### config.mk
export PLATFORM = ihp-sg13g2
export DESIGN_NAME = mips
export DESIGN_NICKNAME = d
export VERILOG_FILES = /design/src/rtl/mips_pkg.sv /design/src/rtl/mips_regfile.sv /design/src/rtl/mips.sv
export SDC_FILE = /design/constraint.sdc
export NUM_CORES = 2
export LEC_CHECK = 0
export BUFFER_PORTS_ARGS = -buffer_cell sg13g2_buf_2
export CAP_MARGIN = 20
export CORE_UTILIZATION = 54
export DETAILED_ROUTE_END_ITERATION = 7
export GPL_TIMING_DRIVEN = 0
export PLACE_DENSITY_LB_ADDON = 0.15
export SLEW_MARGIN = 20
export SYNTH_ARGS = -nofsm -noshare
export SYNTH_HDL_FRONTEND = slang
export SYNTH_SLANG_ARGS = --single-unit
### constraint.sdc
create_clock -name clk -period 8.6 [get_ports clk]
set_input_delay 0.43 -clock clk [delete_from_list [all_inputs] [get_ports clk]]
set_output_delay 0.43 -clock clk [all_outputs]
set_load 0.01 [all_outputs]
### src/rtl/mips_pkg.sv
// Shared opcode/funct constants, ALU control encodings and reset PC for the mips core.
package mips_pkg;

  localparam logic [5:0] OP_RTYPE = 6'b000000;
  localparam logic [5:0] OP_LW    = 6'b100011;
  localparam logic [5:0] OP_SW    = 6'b101011;
  localparam logic [5:0] OP_BEQ   = 6'b000100;
  localparam logic [5:0] OP_ADDI  = 6'b001000;
  localparam logic [5:0] OP_J     = 6'b000010;
  localparam logic [5:0] OP_ORI   = 6'b001101;

  localparam logic [5:0] FN_ADD = 6'b100000;
  localparam logic [5:0] FN_SUB = 6'b100010;
  localparam logic [5:0] FN_AND = 6'b100100;
  localparam logic [5:0] FN_OR  = 6'b100101;
  localparam logic [5:0] FN_SLT = 6'b101010;

  typedef enum logic [2:0] {
    ALU_AND = 3'b000,
    ALU_OR  = 3'b001,
    ALU_ADD = 3'b010,
    ALU_SUB = 3'b110,
    ALU_SLT = 3'b111
  } aluctl_t;

  localparam logic [31:0] RESET_PC = 32'h0000_0000;

endpackage

### src/rtl/mips_regfile.sv
// 32x32 register file: two combinational read ports, one clocked write port, r0 hardwired to zero.
module mips_regfile (
  input  logic        clk,
  input  logic        reset,
  input  logic        we,
  input  logic [4:0]  ra1,
  input  logic [4:0]  ra2,
  input  logic [4:0]  wa,
  input  logic [31:0] wd,
  output logic [31:0] rd1,
  output logic [31:0] rd2
);

  logic [31:0] regs [32];

  // Reads see the pre-edge contents, so a same-cycle write is visible only next cycle.
  always_ff @(posedge clk or negedge reset) begin
    if (!reset) begin
      for (int k = 0; k < 32; k++) regs[k] <= '0;
    end else if (we && (wa != 5'd0)) begin
      regs[wa] <= wd;
    end
  end

  assign rd1 = (ra1 == 5'd0) ? 32'd0 : regs[ra1];
  assign rd2 = (ra2 == 5'd0) ? 32'd0 : regs[ra2];

endmodule

### src/rtl/mips.sv
// Single-cycle MIPS subset core (add/sub/and/or/slt/lw/sw/beq/addi/j).
// Define MIPS_ORI_EN to add ori; otherwise opcode 001101 executes as a NOP.
module mips
  import mips_pkg::*;
(
  input  logic        clk,
  input  logic        reset,
  output logic [31:0] pc,
  input  logic [31:0] instr,
  output logic        memwrite,
  output logic [31:0] aluout,
  output logic [31:0] writedata,
  input  logic [31:0] readdata
);

  logic [5:0]  opcode, funct;
  logic        regwrite, regdst, alusrc, memtoreg, branch, jump, memwr, zeroext;
  aluctl_t     aluctl;
  logic [31:0] srca, srcb, imm, signimm, result;
  logic [31:0] pcplus4, pcbranch, pcnext;
  logic [4:0]  writereg;

  assign opcode = instr[31:26];
  assign funct  = instr[5:0];

  // Anything not explicitly decoded leaves every control low, which is a NOP.
  always_comb begin
    regwrite = 1'b0;
    regdst   = 1'b0;
    alusrc   = 1'b0;
    memtoreg = 1'b0;
    branch   = 1'b0;
    jump     = 1'b0;
    memwr    = 1'b0;
    zeroext  = 1'b0;
    aluctl   = ALU_ADD;
    case (opcode)
      OP_RTYPE: begin
        regdst = 1'b1;
        regwrite = 1'b1;
        case (funct)
          FN_ADD:  aluctl = ALU_ADD;
          FN_SUB:  aluctl = ALU_SUB;
          FN_AND:  aluctl = ALU_AND;
          FN_OR:   aluctl = ALU_OR;
          FN_SLT:  aluctl = ALU_SLT;
          default: regwrite = 1'b0;
        endcase
      end
      OP_LW: begin
        regwrite = 1'b1;
        alusrc   = 1'b1;
        memtoreg = 1'b1;
      end
      OP_SW: begin
        alusrc = 1'b1;
        memwr  = 1'b1;
      end
      OP_ADDI: begin
        regwrite = 1'b1;
        alusrc   = 1'b1;
      end
      OP_BEQ: begin
        branch = 1'b1;
        aluctl = ALU_SUB;
      end
      OP_J: jump = 1'b1;
`ifdef MIPS_ORI_EN
      OP_ORI: begin
        regwrite = 1'b1;
        alusrc   = 1'b1;
        zeroext  = 1'b1;
        aluctl   = ALU_OR;
      end
`endif
      default: ;
    endcase
  end

  mips_regfile u_regfile (
    .clk   (clk),
    .reset (reset),
    .we    (regwrite),
    .ra1   (instr[25:21]),
    .ra2   (instr[20:16]),
    .wa    (writereg),
    .wd    (result),
    .rd1   (srca),
    .rd2   (writedata)
  );

  assign signimm  = {{16{instr[15]}}, instr[15:0]};
  assign imm      = zeroext ? {16'd0, instr[15:0]} : signimm;
  assign srcb     = alusrc ? imm : writedata;
  assign writereg = regdst ? instr[15:11] : instr[20:16];
  assign result   = memtoreg ? readdata : aluout;

  always_comb begin
    aluout = 32'd0;
    case (aluctl)
      ALU_AND: aluout = srca & srcb;
      ALU_OR:  aluout = srca | srcb;
      ALU_ADD: aluout = srca + srcb;
      ALU_SUB: aluout = srca - srcb;
      ALU_SLT: aluout = ($signed(srca) < $signed(srcb)) ? 32'd1 : 32'd0;
      default: aluout = 32'd0;
    endcase
  end

  // Branch equality is taken straight from the register operands, not the ALU.
  assign pcplus4  = pc + 32'd4;
  assign pcbranch = pcplus4 + (signimm << 2);

  always_comb begin
    pcnext = pcplus4;
    if (jump)
      pcnext = {pcplus4[31:28], instr[25:0], 2'b00};
    else if (branch && (srca == writedata))
      pcnext = pcbranch;
  end

  always_ff @(posedge clk or negedge reset) begin
    if (!reset) pc <= RESET_PC;
    else        pc <= pcnext;
  end

  assign memwrite = memwr & reset;

endmodule

==> results.md <==
* Outcome: finished, violations left
* Failing checks: max-fanout violations
* Crit path DAT at 8.82 ns
* Yosys reg bits at a little over 1k
* Die area at roughly 250000 µm²
* Die width at 500 µm
* Minimum clock period at about 8.5 ns
* Hold Fails Final Rpt at 0
* Worst path depth at 34
* Seq/Total Area, Yosys at 42.8%
* Yosys top cell area share at 42.8%
* FP Rows at 122
* Final setup skew at about 0.014 ns
* Number of vias per cell at about 8.5
* VDD IR max at between 2 and 3 mV
* Post-Syn Area at approximately 120000 µm²
* Leading area contributor after synthesis: dfrbpq_1
* Final setup TNS at 0 ns
* N_taps at 0
* Hold WS at between 0.2 and 0.25 ns
* # IOs at around 160
* Routed wl Metal4 at ~74 mm
* CP bufs+invs at 23
* Global-route wire length before repair at approximately 600 mm
* Max layer used: Metal5
* Max-fanout violation count at 1
* Post-Route WL at between 400 and 500 mm
* Clock slew at reported path FFs at 0.03 ns
* Final Util at between 60 and 70%
* Largest net degree at the start of global routing at 17
* Cts bufs inserted at ~180
* Sequential share of power at roughly 51%
* CTS tree: built
* Fill count at ~11k
* Pint at 10400 µW
* Worst hold stages at 3
* Clock network power share at about a third
* Fraction of layout cells with a size suffix above 1 at about a tenth
* Synth Warn # at 1
* Routed vias at 63.0k
* Slew Viols, Final at 0
* Port-buffer cells at 131
* Starting Density at ~55%
* Part of the cycle the worst path needs at approximately 100%
* Crit Path Max Fanout at 8
* Fin area at between 100000 and 150000 µm²
* Slowest stage delay, CP at 0.48 ns
* Synth cell count leaders: 1172 x o21ai_1, 1133 x nand2_1, 1022 x dfrbpq_1
* CP max-delay cell: buf_1
* Max-cap violations at 0
* Nets@finish at 7507
* Synth Flop Type: dfrbpq_1
* WL/cell at about 62 µm
* Worst Tran Pin Value at about 0.93 ns
* Top cell by count, worst path: buf_1
* Drt pass-1 iters at 5
* Non-Filler Instances at between 7k and 8k
* Hold Crit Class: input port to register
* R2R cell count at 24
* Vias in the first global route at between 50k and 60k
* RSZ-0062 raised after global routing: false
* Power per cell area at ~100 nW/µm²
* Count leader, synth: o21ai_1
* Syn_area_per_cell at 18.2 µm²
* DP HPWL at 372 mm
* CTS root buf: buf_16
* Remaining DRCs at 0
* Element type at the critical path end: register
* Crit Path Class: input port to register
* Max Fclk at about 120 MHz
* CTS H-tree depth at 5
* Switching power at 2730 µW
* Clock Sinks at a little over 1k
* Total track usage at 22.9%
* Core area at 214000 µm²
* Total grt overflow at 0
* Worst-skew pair later-pin latency at 0.43 ns
* Hold-fix buffers at CTS at 0
* Metal3 WL post-DR at 202 mm
* Leak pwr at approximately 6 µW
* Worst endpoint required time at about 8.9 ns
* Clock buffer depth at 4
* Post-synth cell types at between 40 and 50
* Final Setup Violations at 0
* DRT iter0 DRCs at roughly 8.2k
* Combinational Power Share at between 10% and 20%
* DP Cell Count at 7262
* Slew margin rel. at 63.0%
* Crit start category: input port
* Switch share at 20.8%
* Syn Inst Count at roughly 6.4k
* Routed length on Metal2 at about 170 mm
* Initial antenna violation count at 2
* Top post-synthesis cells by area: dfrbpq_1 43%, mux4_1 14%, o21ai_1 9.1%
* Delay-heaviest family, CP: buffers and inverters
* Post-DP Area at about 120000 µm²
* GP Congestion at roughly 0.6
* Routed Antenna Nets at 0
* Area grow syn2layout at 12.3%
* Die H at around 500 µm
==> cell families (layout without fill, tap and decap cells) <==
logic type	count (synthesis)	in the layout	synth area share, %
and+or+nand+nor	1963	1963	13.6
AOI/OAI and AO/OA	1539	1539	12.6
muxes	856	856	20.7
buffers and inverters	922	1934	8.71
other	1	5	0.00620
xor gates and xnor gates	124	124	1.54
DFF	1022	1022	42.8
==> worst paths after layout <==
kind | start | to | slack (ns)
worst max-delay path | instr[18] | pc[21] | 0.07
worst min-delay path | instr[14] | pc[16] | 0.24
worst max register to register | u_regfile.regs[264] | u_regfile.regs[31] | 3.91
worst min register to register | pc[31] | pc[31] | 0.28
max in group asynchronous | reset | u_regfile.regs[774] | 6.59
min in group asynchronous | reset | u_regfile.regs[453] | 0.85
==> metrics by stage <==
step,power [µW],worst slack [ns]
after global routing,13300,0.204
after detailed placement,8490,-1.01
after CTS,13000,0.0471
final,13100,0.0681
after floorplan,7800,5.21
after global placement,8600,-5.21
==> cell usage in the layout, fill, tap and decap left out, types with 29 or more instances in the layout <==
| cell type | count |
|---|---|
| buf_4 | 103 |
| nor2b_1 | 48 |
| nand2b_1 | 81 |
| nor4_1 | 49 |
| buf_16 | 193 |
| or2_1 | 45 |
| inv_1 | 103 |
| nand4_1 | 34 |
| nor3_1 | 71 |
| xnor2_1 | 86 |
| or3_1 | 29 |
| dfrbpq_1 | 1022 |
| a22oi_1 | 114 |
| xor2_1 | 38 |
| buf_8 | 122 |
| o21ai_1 | 1172 |
| nand3_1 | 80 |
| nand2_1 | 1133 |
| a221oi_1 | 70 |
| and2_1 | 78 |
| buf_2 | 324 |
| nor2_1 | 237 |
| a21oi_1 | 121 |
| mux2_1 | 422 |
| buf_1 | 1082 |
| mux4_1 | 434 |
| a21o_1 | 56 |
==> worst reg2reg max path, stage by stage, from the launching register on <==
cell and delay [ns]:
dfrbpq_1 0.20, mux2_1 0.11, nor2_1 0.04, nor4_1 0.51
or4_1 0.29, buf_2 0.18, mux2_1 0.12, buf_2 0.10
xnor2_1 0.10, nor4_1 0.22, nand4_1 0.30, o21ai_1 0.19
buf_4 0.17, a22oi_1 0.15, o21ai_1 0.16, buf_4 0.14
nand2_2 0.10, a21o_1 0.17, a221oi_1 0.18, nand3_1 0.21
o21ai_1 0.30, buf_8 0.18, buf_16 0.08, buf_1 0.24
o21ai_1 0.10
==> sequential cells by signal, summed over array words and instances, names as in the netlist <==
name,flops
u_regfile.regs,992
pc,30
==> routing by layer <==
metal   up-vias  track usage, %
Metal1    26106               -
Metal2    30353            45.0
Metal3     5705            36.8
Metal4      877            7.87
Metal5        -            2.94
==> final cells by class <==
type | instances | area, µm² | area share, %
inverters | 109 | 604 | 0.460
diodes | 3 | 16.3 | 0.0124
plain buffers | 813 | 9590 | 7.30
clock buffers | 177 | 8030 | 6.11
flip-flops and latches | 1022 | 50100 | 38.1
multi-input cells | 4482 | 56700 | 43.2
repair buffers | 834 | 6300 | 4.80
tie cells | 2 | 14.5 | 0.0110
clock inverters | 1 | 7.26 | 0.00552
==> power groups by stage <==
stage	combinational (µW)	clock [µW]	sequential [µW]
floorplan	1070	0	6730
global placement	1590	0	7000
detailed placement	1750	0	6740
CTS	1750	4520	6690
global route	1860	4690	6700
finish	1820	4610	6690
==> what timing repair did <==
item,4_1_cts,5_1_grt
resized for setup,3,4
setup buffers,0,0
setup endpoints to repair,25,14
Power figures use the tool's default switching activity.
